File: config.mk
export PLATFORM = ihp-sg13g2
export DESIGN_NAME = fetch_prefetch_queue
export DESIGN_NICKNAME = d
export VERILOG_FILES = /design/src/rtl/fetch_pkg.sv /design/src/rtl/fetch_sync_fifo.sv /design/src/rtl/fetch_prefetch_queue.sv
export SDC_FILE = /design/constraint.sdc
export NUM_CORES = 1
export LEC_CHECK = 0
export ABC_AREA = 1
export CAP_MARGIN = 20
export CORE_MARGIN = 35
export CORE_UTILIZATION = 50
export CTS_CLUSTER_SIZE = 7
export DETAILED_ROUTE_END_ITERATION = 6
export DONT_BUFFER_PORTS = 1
export MAX_ROUTING_LAYER = Metal4
export PLACE_DENSITY = 0.69
export SYNTH_ARGS = -nofsm -noshare
export SYNTH_HDL_FRONTEND = slang
export SYNTH_SLANG_ARGS = --single-unit
File: constraint.sdc
create_clock -name clk -period 2.8 [get_ports clk]
set_input_delay 0.56 -clock clk [delete_from_list [all_inputs] [get_ports clk]]
set_output_delay 0.56 -clock clk [all_outputs]
set_load 0.005 [all_outputs]
File: src/rtl/fetch_pkg.sv
// Shared constants and helpers for the instruction-fetch front end.
package fetch_pkg;

  localparam int INSTR_NOP = 0;
  localparam int PC_STEP   = 4;

  // Counters must hold the value DEPTH itself, hence one extra bit.
  function automatic int cnt_width(input int depth);
    return $clog2(depth) + 1;
  endfunction

endpackage

File: src/rtl/fetch_sync_fifo.sv
// In-order circular buffer with synchronous clear; count reports occupancy 0..DEPTH.
module fetch_sync_fifo #(
  parameter int DEPTH = 4,
  parameter int DW    = 64,
  parameter int CW    = 3
) (
  input  logic          clk,
  input  logic          rst_n,
  input  logic          clear,
  input  logic          push,
  input  logic          pop,
  input  logic [DW-1:0] wdata,
  output logic [DW-1:0] rdata,
  output logic [CW-1:0] count
);

  localparam int PW = $clog2(DEPTH);

  logic [DW-1:0] mem [DEPTH];
  logic [PW-1:0] wr_ptr;
  logic [PW-1:0] rd_ptr;

  // Pointers wrap naturally because DEPTH is a power of two.
  always_ff @(posedge clk or negedge rst_n) begin
    if (!rst_n) begin
      wr_ptr <= '0;
      rd_ptr <= '0;
      count  <= '0;
    end else if (clear) begin
      wr_ptr <= '0;
      rd_ptr <= '0;
      count  <= '0;
    end else begin
      if (push) wr_ptr <= wr_ptr + 1'b1;
      if (pop)  rd_ptr <= rd_ptr + 1'b1;
      count <= count + CW'(push) - CW'(pop);
    end
  end

  always_ff @(posedge clk) begin
    if (push && !clear) mem[wr_ptr] <= wdata;
  end

  assign rdata = mem[rd_ptr];

endmodule

File: src/rtl/fetch_prefetch_queue.sv
// Buffered IF stage: issues imem fetches, queues returned instructions with PC+4,
// and flushes on a decode redirect while discarding responses already in flight.
module fetch_prefetch_queue
  import fetch_pkg::*;
#(
  parameter int               WIDTH    = 32,
  parameter int               DEPTH    = 4,
  parameter logic [WIDTH-1:0] RESET_PC = '0
) (
  input  logic             clk,
  input  logic             rst_n,
  output logic             imem_req,
  output logic [WIDTH-1:0] imem_addr,
  input  logic             imem_gnt,
  input  logic             imem_rvalid,
  input  logic [WIDTH-1:0] imem_rdata,
  output logic             instr_valid,
  output logic [WIDTH-1:0] instr,
  output logic [WIDTH-1:0] pc_plus4,
  input  logic             decode_ready,
  input  logic             redirect_valid,
  input  logic [WIDTH-1:0] redirect_pc,
  output logic [WIDTH-1:0] pc_out,
  output logic             err_spurious
);

  localparam int               CW      = cnt_width(DEPTH);
  localparam logic [WIDTH-1:0] STEP    = WIDTH'(PC_STEP);
  localparam logic [WIDTH-1:0] NOP     = WIDTH'(INSTR_NOP);
  localparam logic [CW:0]      DEPTH_W = (CW+1)'(DEPTH);

  logic [WIDTH-1:0]   pc_f;
  logic [WIDTH-1:0]   resp_pc;
  logic [CW-1:0]      count;
  logic [CW-1:0]      outstanding;
  logic [CW-1:0]      drop_cnt;
  logic [2*WIDTH-1:0] head;
  logic [CW:0]        occupancy;
  logic [WIDTH-1:0]   target_pc;
  logic               pop;
  logic               accept;
  logic               rvalid_ok;
  logic               keep;

  assign pop       = instr_valid && decode_ready;
  assign rvalid_ok = imem_rvalid && (outstanding != '0);
  assign keep      = rvalid_ok && (drop_cnt == '0) && !redirect_valid;
  assign target_pc = redirect_pc & ~WIDTH'(3);

  // Slots already promised to the queue, less the entry leaving this cycle.
  assign occupancy = {1'b0, count} + {1'b0, outstanding} - (CW+1)'(pop);
  assign imem_req  = rst_n && !redirect_valid && (occupancy < DEPTH_W);
  assign accept    = imem_req && imem_gnt;

  assign imem_addr = pc_f;
  assign pc_out    = pc_f;

  // Responses belonging to pre-redirect requests are counted off via drop_cnt.
  always_ff @(posedge clk or negedge rst_n) begin
    if (!rst_n) begin
      pc_f         <= RESET_PC;
      resp_pc      <= RESET_PC;
      outstanding  <= '0;
      drop_cnt     <= '0;
      err_spurious <= 1'b0;
    end else begin
      outstanding <= outstanding + CW'(accept) - CW'(rvalid_ok);
      if (redirect_valid) begin
        pc_f     <= target_pc;
        resp_pc  <= target_pc;
        drop_cnt <= outstanding - CW'(rvalid_ok);
      end else begin
        if (accept) pc_f <= pc_f + STEP;
        if (keep)   resp_pc <= resp_pc + STEP;
        if (rvalid_ok && (drop_cnt != '0)) drop_cnt <= drop_cnt - 1'b1;
      end
      if (imem_rvalid && (outstanding == '0)) err_spurious <= 1'b1;
    end
  end

  fetch_sync_fifo #(
    .DEPTH(DEPTH),
    .DW   (2*WIDTH),
    .CW   (CW)
  ) u_queue (
    .clk  (clk),
    .rst_n(rst_n),
    .clear(redirect_valid),
    .push (keep),
    .pop  (pop),
    .wdata({imem_rdata, resp_pc + STEP}),
    .rdata(head),
    .count(count)
  );

  assign instr_valid = (count != '0);
  assign instr       = instr_valid ? head[2*WIDTH-1:WIDTH] : NOP;
  assign pc_plus4    = instr_valid ? head[WIDTH-1:0] : '0;

endmodule

### Word level (Yosys, flattened, before mapping)

Memory sizes are Yosys's and may differ from the RTL's.
Cells that the tools add are included.

* bits in registers: 78
* memories kept: 1
* word-level logic and storage cells: 57
* memory bits (writable): 256

Memories
* u_queue.mem: depth 4, bits a word 64, rd ports 1, clocked after Yosys merged registers in 0, write ports 1, RTL line fetch_sync_fifo.sv:19 `logic [DW-1:0] mem [DEPTH];`

* mux-type cells: 15
* $add $sub $neg: 12
* reductions and logical operators: 20
* order comparisons: 1

Operator list (number)
* $mux W32: 6
* $add A32 B3 Y32 const B: 2
* $logic_and A1 B1 Y1: 10
* $mux W3: 3
* $reduce_bool A3 Y1: 3
* $sub A3 B1 Y3: 3
* $mux W2: 4
* $reduce_bool A2 Y1: 4
* $add A3 B1 Y3: 2
* $logic_not A3 Y1: 2
* $add A2 B1 Y2 const B: 2
* $add A3 B3 Y4: 1
* $lt A4 B3 Y1 const B: 1
* $sub A4 B1 Y4: 1
* $sub A3 B1 Y3 const B: 1
* $mux W1: 2
* $logic_not A1 Y1: 1

### Depth between registers and ports, before layout

Gate-level depths: netlist (run 1).

* depth after elaboration: 8
* gate-level depth with buffers: 20
* mapped depth without buffers: 17

### Modules after synthesis

A second synthesis (run 1) with hierarchy kept.

* cell total of the unflattened synthesis: 1918
* area, all modules: 30683.1 um^2

Modules (own cells, without submodules)
* fetch_sync_fifo: area each 22581.4 um^2, times used 1, cells each 1300, seq. area each 12884.1 um^2
* fetch_prefetch_queue: area each 8101.6 um^2, times used 1, cells each 618, seq. area each 3282.2 um^2

### Worst setup path before layout (run 1)

OpenSTA, ideal clock, no wires.

* path kind: register -> register
* from: register pc_f[2], in the netlist imem_addr[2]
* to: register pc_f[31], in the netlist imem_addr[31]
* library setup time: 0.120 ns
* clock period less this slack: 2.442 ns
* stages on the path, launching flop included: 16
* arrival time: 2.322 ns
* setup slack: 0.358 ns
* path through: dfrbpq_1 -> nand3_1 -> nor3_2 -> nand4_1 -> nor3_2 -> nand4_1 -> nor3_2 -> nand4_1 -> nor3_2 -> nand4_1 -> nor2_2 -> nand3_1 -> nor3_2 -> nand3_1 -> nand2_1 -> nand2_2

* cells in the longest elaborated chain, start to end: 3

Ends and longest elaborated chain
* start: declaration: RTL line fetch_prefetch_queue.sv:32 `logic [WIDTH-1:0] pc_f;`
* start signal: assignment: RTL line fetch_prefetch_queue.sv:69 `pc_f <= target_pc;`
* start signal: assignment: RTL line fetch_prefetch_queue.sv:73 `if (accept) pc_f <= pc_f + STEP;`
* $add A32 B3 Y32: RTL line fetch_prefetch_queue.sv:73
* $mux W32: RTL line fetch_prefetch_queue.sv:73
* $mux W32: RTL line fetch_prefetch_queue.sv:68 `if (redirect_valid) begin`

No other way between the ends. The select of a mux whose other input is x is not followed.
A chain may end at the register's enable or synchronous reset.

### Worst setup path after layout (run 1)

* from: register pc_f[4], in the netlist imem_addr[4]
* to: register pc_f[31], in the netlist imem_addr[31]

The elaborated chain is that of the path after synthesis.

==> run_results.csv, run 1 <==
group,metric,value,unit
final_layout,diodes,0,
clocking,clockBufferDepth,3,
global_routing,grt_pass1_vias,13100,
timing,period_share,0.909,
route,vias,12700,
clocking,cts_tree,"done",
final_layout,post-route-util,0.596,
timing,skew,8.31,ps
global_routing,grt_overflow,0,
die,io_pins,201,
place,gp_congestion,0.675,
route,viasPerCell,5.78,
synth,ys_seq_area_frac,0.550,
setup_path,cp-end-kind,"flip-flop",
setup_path,reg2reg_to,"imem_addr[31]",
route,dr.pass1.iters,5,
power,p_leak,1600,nW
synth,synth-seq-cells,322,
setup_path,r2r_cells,15,
route,metal4_length,915,um
place,dp_hpwl,44400,um
run_status,status,"finished, final reports clean",
timing,drv_fanout,0,
setup_path,r2r-start,"imem_addr[4]",
clocking,hold_buffers,0,
route,wl,57400,um
route,drc,0,
clocking,root_buffer,"buf_8",
route,drt_iter0_drc,538,
synth,syn_inst,1847,
synth,yosysWarnings,1,
power,p_clk_frac,0.273,
timing,max_slew_margin,0.852,
min_path,hold_depth,2,
final_layout,synthToLayoutAreaGrowth,16.4,%
min_path,worstHoldStart,"u_queue.mem[0][31]",
global_routing,grt_max_degree,76,
power,power,0.0150,W
final_layout,finalNetCount,2275,
route,wl_metal2,28900,um
clocking,clock_latency,320,ps
power,switching_share,0.238,
place,dp_slack,82.3,ps
global_routing,antenna_found_initial,0,
clocking,cts_buffers,55,
global_routing,grt_pass1_wl,88300,um
timing,tightest_slew,371,ps
die,core_area,56000,sq um
synth,netlist_area,28700,sq um
clocking,cts_num_sinks,322,
power,peakVddDrop,9500,uV
place,io_buffers,0,
setup_path,rrSetupSlack,250,ps
power,combPwrFrac,0.191,
global_routing,track_usage,0.107,
clocking,htreeDepth,3,
route,ant_nets,0,
setup_path,worstSetupPathType,"reg -> reg",
die,start_util,0.512,
route,routedWlPerCell,26.0,um
die,dieArea,95800,sq um
route,wl_metal3,27600,um
setup_path,critPathRequiredTime,3010,ps
min_path,hp-class,"reg -> reg",
final_layout,drive_gt1_frac,0.0417,
power,pwr_density_cell,449,nW/um^2
power,intPower,0.0114,W
timing,fin_ws,254,ps
timing,min_period,2550,ps
timing,finalHoldViolCount,0,
timing,timing.fmax,393,MHz
min_path,min_to,"u_queue.mem[0][31]",
die,die_w,309,um
timing,finalSetupViolCount,0,
clocking,clk_pin_slew,30,ps
job,max_cap_violations,0,
synth,synth_area_per_cell,15.5,sq um
die,tapCellCount,0,
die,fp.dieH,309,um
setup_path,crit_fanout,5,
die,std_cell_rows,62,
setup_path,cp.arrival,2750,ps
power,p_switching,0.00357,W
synth,synth.distinct_cells,28,
timing,final_max_slew_viol_count,0,
place,placed_area,30900,sq um
power,p_seq_frac,0.536,
final_layout,fin_area,33400,sq um
setup_path,start_kind,"flip-flop",
[metrics by stage]
| step | hold slack [ps] | std cells | setup TNS [ps] |
|---|---|---|---|
| floorplan | 269 | 2099 | 0 |
| global placement | 284 | 2140 | 0 |
| detailed placement | 289 | 2140 | 0 |
| CTS | 294 | 2197 | 0 |
| global route | 282 | 2205 | -0.0255 |
| finish | 296 | 2205 | 0 |
[area by class of cell]
cell class / count / area [sq um]
Sequential cell: 322 / 15800
Timing Repair Buffer: 214 / 1670
Fill cell: 2931 / 22700
Inverter: 158 / 860
Multi-Input combinational cell: 1200 / 10800
Clock buffer: 57 / 2390
Tie cell: 254 / 1840
[power by group through the flow]
stage	logic [W]	clock network (W)	registers, W
after floorplan	0.00205	0	0.00793
after global placement	0.00283	0	0.00805
after detailed placement	0.00292	0	0.00808
after CTS	0.00294	0.00413	0.00804
after global routing	0.00330	0.00429	0.00812
final	0.00287	0.00409	0.00804
[worst max-delay path by stage]
stage / start / endpoint / slack [ps] / cells after the start
detailed placement: resp_pc[3] / u_queue.mem[0][30] / 80 / 15
global route: imem_addr[4] / imem_addr[31] / -0.03 / 15
floorplan: imem_addr[2] / imem_addr[31] / 360 / 15
finish: imem_addr[4] / imem_addr[31] / 250 / 15
global placement: resp_pc[3] / u_queue.mem[2][30] / 170 / 15
CTS: resp_pc[3] / u_queue.mem[0][30] / 70 / 15
[synth_stat cells]
cell / count / area share
a221oi_1: 1 / 0.00051
tielo: 1 / 0.00025
nand4_1: 9 / 0.0034
o21ai_1: 176 / 0.056
dfrbpq_1: 322 / 0.55
nand3b_1: 2 / 0.00089
buf_4: 1 / 0.00051
nand2b_1: 118 / 0.037
nand2_2: 2 / 0.00076
xor2_1: 12 / 0.0061
a21oi_1: 345 / 0.11
mux2_1: 8 / 0.0051
xnor2_1: 34 / 0.017
buf_2: 3 / 0.00095
a21o_1: 2 / 0.00089
inv_1: 158 / 0.030
nand3_1: 85 / 0.027
nor2_2: 1 / 0.00038
tiehi: 1 / 0.00025
nand2_1: 114 / 0.029
nor2b_1: 7 / 0.0022
a22oi_1: 45 / 0.017
nor3_2: 10 / 0.0057
and2_1: 2 / 0.00063
nor2_1: 215 / 0.054
or2_1: 1 / 0.00032
buf_1: 161 / 0.041
nor3_1: 11 / 0.0035
[routing by layer]
| layer | up-vias | track usage | share of wire |
|---|---|---|---|
| Metal1 | 6820 | - | - |
| Metal2 | 5730 | 0.175 | 0.50 |
| Metal3 | 192 | 0.136 | 0.48 |
| Metal4 | 0 | 0.00111 | 0.016 |
| Metal5 | - | - | 0 |
[logic make-up (layout without fill, tap and decap cells)]
group,after synthesis,in the layout,share of synthesized area
AOI/OAI and AO/OA,569,569,0.183
xor gates and xnor gates,46,46,0.0233
buffers and inverters,323,429,0.0722
DFF,322,322,0.550
muxes,8,8,0.00506
other,2,254,0.000506
and+or+nand+nor,577,577,0.165
[flip-flops by register name, indices dropped and copies added, names as in the netlist]
register / flops
u_queue.wr_ptr: 2
outstanding: 3
u_queue.rd_ptr: 2
resp_pc: 30
err_spurious: 1
imem_addr: 30
u_queue.count: 3
u_queue.mem: 248
drop_cnt: 3
[timing repair]
item,CTS,global route
hold endpoints to repair,0,0
resized for setup,0,3
setup buffers,0,8
setup endpoints to repair,0,23
[worst max-delay path, stage by stage, from the launching register on]
cell and delay (ps):
dfrbpq_1 240, nand3_1 160, nor3_2 110, nand4_1 210
nor3_2 140, nand4_1 220, nor3_2 130, nand4_1 160
nor3_2 210, nand4_1 280, nor2_2 120, nand3_1 160
nor3_2 100, nand3_1 90, nand2_1 60, nand2_2 40
[cells in the final DEF (no fill, tap or decap), types with 4 or more instances in the layout]
| cell | netlist | final |
|---|---|---|
| a21oi_1 | 345 | 345 |
| a22oi_1 | 45 | 45 |
| buf_1 | 161 | 195 |
| buf_16 | 0 | 48 |
| buf_2 | 3 | 11 |
| buf_4 | 1 | 4 |
| buf_8 | 0 | 13 |
| dfrbpq_1 | 322 | 322 |
| inv_1 | 158 | 158 |
| mux2_1 | 8 | 8 |
| nand2_1 | 114 | 114 |
| nand2b_1 | 118 | 118 |
| nand3_1 | 85 | 85 |
| nand4_1 | 9 | 9 |
| nor2_1 | 215 | 214 |
| nor2b_1 | 7 | 7 |
| nor3_1 | 11 | 9 |
| nor3_2 | 10 | 12 |
| o21ai_1 | 176 | 176 |
| tiehi | 1 | 248 |
| tielo | 1 | 6 |
| xnor2_1 | 34 | 34 |
| xor2_1 | 12 | 12 |
(Power assumes the default switching activity.)
==> run 2: changes to the inputs <==
--- a/config.mk
+++ b/config.mk
@@ -14,5 +14,5 @@
 export DONT_BUFFER_PORTS = 1
 export MAX_ROUTING_LAYER = Metal4
-export PLACE_DENSITY = 0.69
+export PLACE_DENSITY = 0.68
 export SYNTH_ARGS = -nofsm -noshare
 export SYNTH_HDL_FRONTEND = slang
==> constraint.sdc (replaced) <==
create_clock -name clk -period 2.8 [get_ports clk]
set_input_delay 0.42 -clock clk [delete_from_list [all_inputs] [get_ports clk]]
set_output_delay 0.42 -clock clk [all_outputs]
set_load 0.005 [all_outputs]
==> run 2 against run 1 <==
Power decreased by 0.42%. Sequential share of layout area increased by 0.088 points. First-iteration DRC count shrank 1.7%. Highest routed layer unchanged.
==> run_results.csv, run 2 (synthesis results as in run 1) <==
group,metric,value,unit
run_status,status,"finished, final reports clean",
final_layout,drive_gt1_frac,0.0432,
global_routing,grt_pass1_vias,13100,
power,power,0.0149,W
timing,tns,0,ps
setup_path,crit_fanout,5,
setup_path,worstSetupPathType,"reg -> reg",
die,std_cell_rows,62,
timing,tightest_slew,411,ps
clocking,clockBufferDepth,3,
place,dp_hpwl,44000,um
die,dieArea,95800,sq um
setup_path,critPathRequiredTime,3000,ps
setup_path,slowest_stage,"nand4_1",
place,gp_congestion,0.675,
setup_path,cpMostUsedCell,"nor3_2",
final_layout,fillers,2914,
die,io_pins,201,
timing,timing.fmax,379,MHz
timing,finalHoldViolCount,0,
power,p_clk_frac,0.274,
global_routing,grt_pass1_wl,88100,um
timing,skew,6.92,ps
clocking,clk_pin_slew,30,ps
final_layout,synthToLayoutAreaGrowth,16.2,%
die,core_area,56000,sq um
place,io_buffers,0,
timing,min_period,2640,ps
global_routing,grt_overflow,0,
route,ant_nets,0,
route,dr.pass1.iters,6,
timing,period_share,0.943,
place,placed_area,30800,sq um
clocking,hold_buffers,0,
timing,fin_ws,159,ps
final_layout,diodes,0,
setup_path,worstPathCellList,"nand2_2, nor3_2, nand4_1, buf_2, nor3_2, nand4_1, nor3_2, nand4_1, nor3_2, nand3_1, nor3_2, nand3_1, buf_2, nor2_2, nand3_1, nand2_1, nand2_1, nand2_1, nand2_1",
final_layout,final_cell_mix,"a21oi_1 (345), dfrbpq_1 (322), tiehi (248), nor2_1 (214), buf_1 (184)",
setup_path,cp.arrival,2840,ps
setup_path,cp-end-kind,"flip-flop",
timing,drv_fanout,0,
final_layout,regMostFlops,"u_queue.mem",
power,switching_share,0.236,
route,routedWlPerCell,26.1,um
setup_path,cpPeakStageDelay,220,ps
power,p_leak,1610,nW
power,p_switching,0.00353,W
final_layout,finalNetCount,2267,
final_layout,fin_area,33300,sq um
clocking,htreeDepth,3,
route,vias,12700,
min_path,hp-class,"in -> reg",
final_layout,final_common_cell,"a21oi_1",
power,peakVddDrop,9490,uV
clocking,root_buffer,"buf_8",
global_routing,grt_max_degree,76,
clocking,cts_tree,"done",
final_layout,largest_reg_flops,248,
die,die_w,309,um
clocking,clock_latency,320,ps
clocking,cts_num_sinks,322,
die,tapCellCount,0,
global_routing,antenna_found_initial,0,
power,intPower,0.0114,W
place,dp_slack,128,ps
timing,finalSetupViolCount,0,
timing,max_slew_margin,0.836,
die,fp.dieH,309,um
die,start_util,0.512,
setup_path,start_kind,"flip-flop",
power,p_seq_frac,0.538,
power,combPwrFrac,0.188,
clocking,cts_buffers,55,
route,drt_iter0_drc,529,
job,max_cap_violations,0,
timing,final_max_slew_viol_count,0,
route,wl,57400,um
global_routing,track_usage,0.106,
route,viasPerCell,5.79,
route,drc,0,
power,pwr_density_cell,448,nW/um^2
run 2: layer usage:
layer / wire length (um) / up-vias / GRT usage
Metal5: 0 / - / -
Metal1: - / 6788 / -
Metal4: 914 / 0 / 0.00120
Metal3: 27800 / 151 / 0.136
Metal2: 28700 / 5786 / 0.174
run 2: final timing paths:
kind	start	endpoint	slack, ps	cells past startpoint
max	resp_pc[3]	u_queue.mem[3][31]	160	19
min in group asynchronous	rst_n	imem_addr[15]	210	0
min reg2reg	u_queue.mem[1][31]	u_queue.mem[1][31]	290	2
max in group asynchronous	rst_n	resp_pc[28]	2530	0
min	imem_rdata[11]	u_queue.mem[2][43]	200	2
max reg2reg	resp_pc[3]	u_queue.mem[3][31]	160	19
run 2: final cells by class:
class	instances	area [sq um]	area share
flip-flops and latches	322	15800	0.474
multi-input cells	1200	10800	0.325
clock buffers	57	2390	0.0718
tie cells	254	1840	0.0554
repair buffers	206	1610	0.0482
inverters	158	860	0.0258
run 2: metrics by stage:
stage / std cells / hold WS (ps) / util
2_1_floorplan: 2099 / 269 / -
3_3_place_gp: 2132 / 286 / 0.550
3_5_place_dp: 2132 / 287 / 0.550
4_1_cts: 2189 / 154 / 0.593
5_1_grt: 2197 / 145 / 0.594
6_report: 2197 / 198 / 0.594
run 2: power groups by stage:
stage	clock (W)	combinational (W)	sequential [W]
final	0.00409	0.00281	0.00804
after global routing	0.00429	0.00325	0.00812
after CTS	0.00413	0.00289	0.00804
after detailed placement	0	0.00287	0.00809
after global placement	0	0.00280	0.00806
after floorplan	0	0.00205	0.00793
run 2: worst max-delay path: cells and delay by family, from the launching register on:
kind          cells  cell delay, ps
buf+inv           2             230
simple gates     17            2080
flops             1             210
run 2: timing repair:
item	CTS	global route
setup endpoints to repair	0	17
setup buffers	0	8
gates resized for setup	0	3
==> run 3: changes to the inputs <==
clock period = 3.1 ns   (was 2.8 ns; I/O delays follow)
==> run 3 against run 2 <==
Sequential power decreased by 9.8%. Clock power down 9.8%. Die area unchanged. Final area fell by 0.27%. Critical path type unchanged. Largest cell class unchanged.
==> run_results.csv, run 3 (synthesis results as in run 1) <==
group,metric,value,unit
die,fp.dieH,309,um
setup_path,r2r-start,"resp_pc[2]",
global_routing,grt_pass1_wl,88000,um
min_path,hold_depth,1,
global_routing,track_usage,0.106,
route,vias,12600,
clocking,htreeDepth,3,
setup_path,slowest_stage,"dfrbpq_1",
global_routing,grt_max_degree,76,
timing,min_period,2940,ps
setup_path,rrSetupSlack,160,ps
place,dp.cells,2126,
clocking,cts_num_sinks,322,
route,dr.pass1.iters,4,
timing,finalHoldViolCount,0,
timing,tightest_slew,488,ps
final_layout,fillers,2941,
final_layout,final_common_cell,"a21oi_1",
timing,timing.fmax,340,MHz
die,tapCellCount,0,
die,die_w,309,um
setup_path,crit_fanout,7,
final_layout,final-seq-area,15800,sq um
die,std_cell_rows,62,
setup_path,worstSetupPathType,"reg -> reg",
die,dieArea,95800,sq um
job,max_cap_violations,0,
setup_path,r2r_cells,16,
place,io_buffers,0,
setup_path,cpPeakStageDelay,270,ps
global_routing,antenna_found_initial,0,
global_routing,grt_overflow,0,
global_routing,grt_pass1_vias,13100,
clocking,cts_tree,"done",
final_layout,finalNetCount,2261,
timing,max_slew_margin,0.806,
setup_path,cp-end-kind,"flip-flop",
die,start_util,0.512,
power,peakVddDrop,5980,uV
final_layout,post-route-util,0.593,
final_layout,synthToLayoutAreaGrowth,15.8,%
route,ant_nets,0,
power,pwr_density_cell,406,nW/um^2
setup_path,start_kind,"flip-flop",
setup_path,reg2reg_to,"u_queue.mem[0][30]",
clocking,clockBufferDepth,3,
power,p_leak,1610,nW
place,dp_hpwl,44100,um
clocking,root_buffer,"buf_8",
timing,skew,5.97,ps
clocking,hold_buffers,0,
clocking,cts_buffers,55,
timing,whs,216,ps
timing,fin_ws,155,ps
setup_path,cp.arrival,3120,ps
min_path,min_to,"u_queue.count[2]",
final_layout,diodes,0,
setup_path,cpMostUsedCell,"nor3_2",
clocking,clock_latency,320,ps
final_layout,drive_gt1_frac,0.0397,
die,core_area,56000,sq um
route,drc,0,
run_status,status,"finished, final reports clean",
route,drt_iter0_drc,541,
timing,finalSetupViolCount,0,
place,gp_congestion,0.676,
setup_path,worstPathCellList,"nand2_2, nor3_2, nand4_1, buf_4, nor3_2, nand4_1, nor3_1, nand4_1, buf_2, nor3_2, nand3_1, nor3_2, nand3_1, nor3_1, xnor2_1, a21oi_1",
place,dp_slack,52.9,ps
final_layout,largest_reg_flops,248,
final_layout,final_cell_count_no_fill,2191,
min_path,worstHoldStart,"redirect_valid",
timing,period_share,0.950,
min_path,hp-class,"in -> reg",
route,wl,57500,um
final_layout,multi_input_area,10800,sq um
route,routedWlPerCell,26.3,um
final_layout,regMostFlops,"u_queue.mem",
final_layout,final_cell_mix,"a21oi_1 (345), dfrbpq_1 (322), tiehi (248), nor2_1 (215), buf_1 (183)",
route,viasPerCell,5.75,
timing,drv_fanout,0,
die,io_pins,201,
setup_path,critPathRequiredTime,3280,ps
timing,final_max_slew_viol_count,0,
clocking,clk_pin_slew,30,ps
## run 3: metrics by stage
step	cell area, sq um	total power [W]	setup TNS [ps]
floorplan	30500	0.00902	0
global placement	30800	0.00981	0
detailed placement	30800	0.00990	0
CTS	33100	0.0136	0
global route	33200	0.0141	-387
finish	33200	0.0135	0
## run 3: metal layers
metal   up-vias  global-route usage  routed length [um]
Metal5        -                   -                   0
Metal2     5688               0.177               29600
Metal4        0            0.000400                 504
Metal1     6779                   -                   -
Metal3      132               0.134               27400
## run 3: worst max-delay path: cells and delay by family, from the launching register on
kind | cells | cell delay (ps)
AOI/OAI and AO/OA | 1 | 120
xor gates and xnor gates | 1 | 260
buffers and inverters | 2 | 240
DFF | 1 | 270
and+or+nand+nor | 12 | 1910
## run 3: what timing repair did
item | CTS | global route
setup endpoints to repair | 0 | 21
resized for setup | 0 | 0
setup buffers | 0 | 8
## run 3: where the power goes
part / total, W / internal [W] / switching (W)
registers: 0.00725 / 0.00689 / 0.000367
clock network: 0.00369 / 0.00245 / 0.00124
logic: 0.00254 / 0.000958 / 0.00159
total: 0.0135 / 0.0103 / 0.00319
## run 3: worst max-delay path by stage
stage,start,end
finish,resp_pc[2],u_queue.mem[0][30]
global route,resp_pc[2],u_queue.mem[2][30]
global placement,resp_pc[2],u_queue.mem[1][30]
detailed placement,resp_pc[2],u_queue.mem[0][30]
floorplan,imem_addr[2],imem_addr[31]
CTS,resp_pc[2],u_queue.mem[0][30]
## run 3: final cells by class
cell class	instances	area share
Multi-Input combinational cell	1200	0.325
Clock buffer	57	0.0720
Tie cell	254	0.0555
Timing Repair Buffer	200	0.0462
Inverter	158	0.0259
Sequential cell	322	0.475
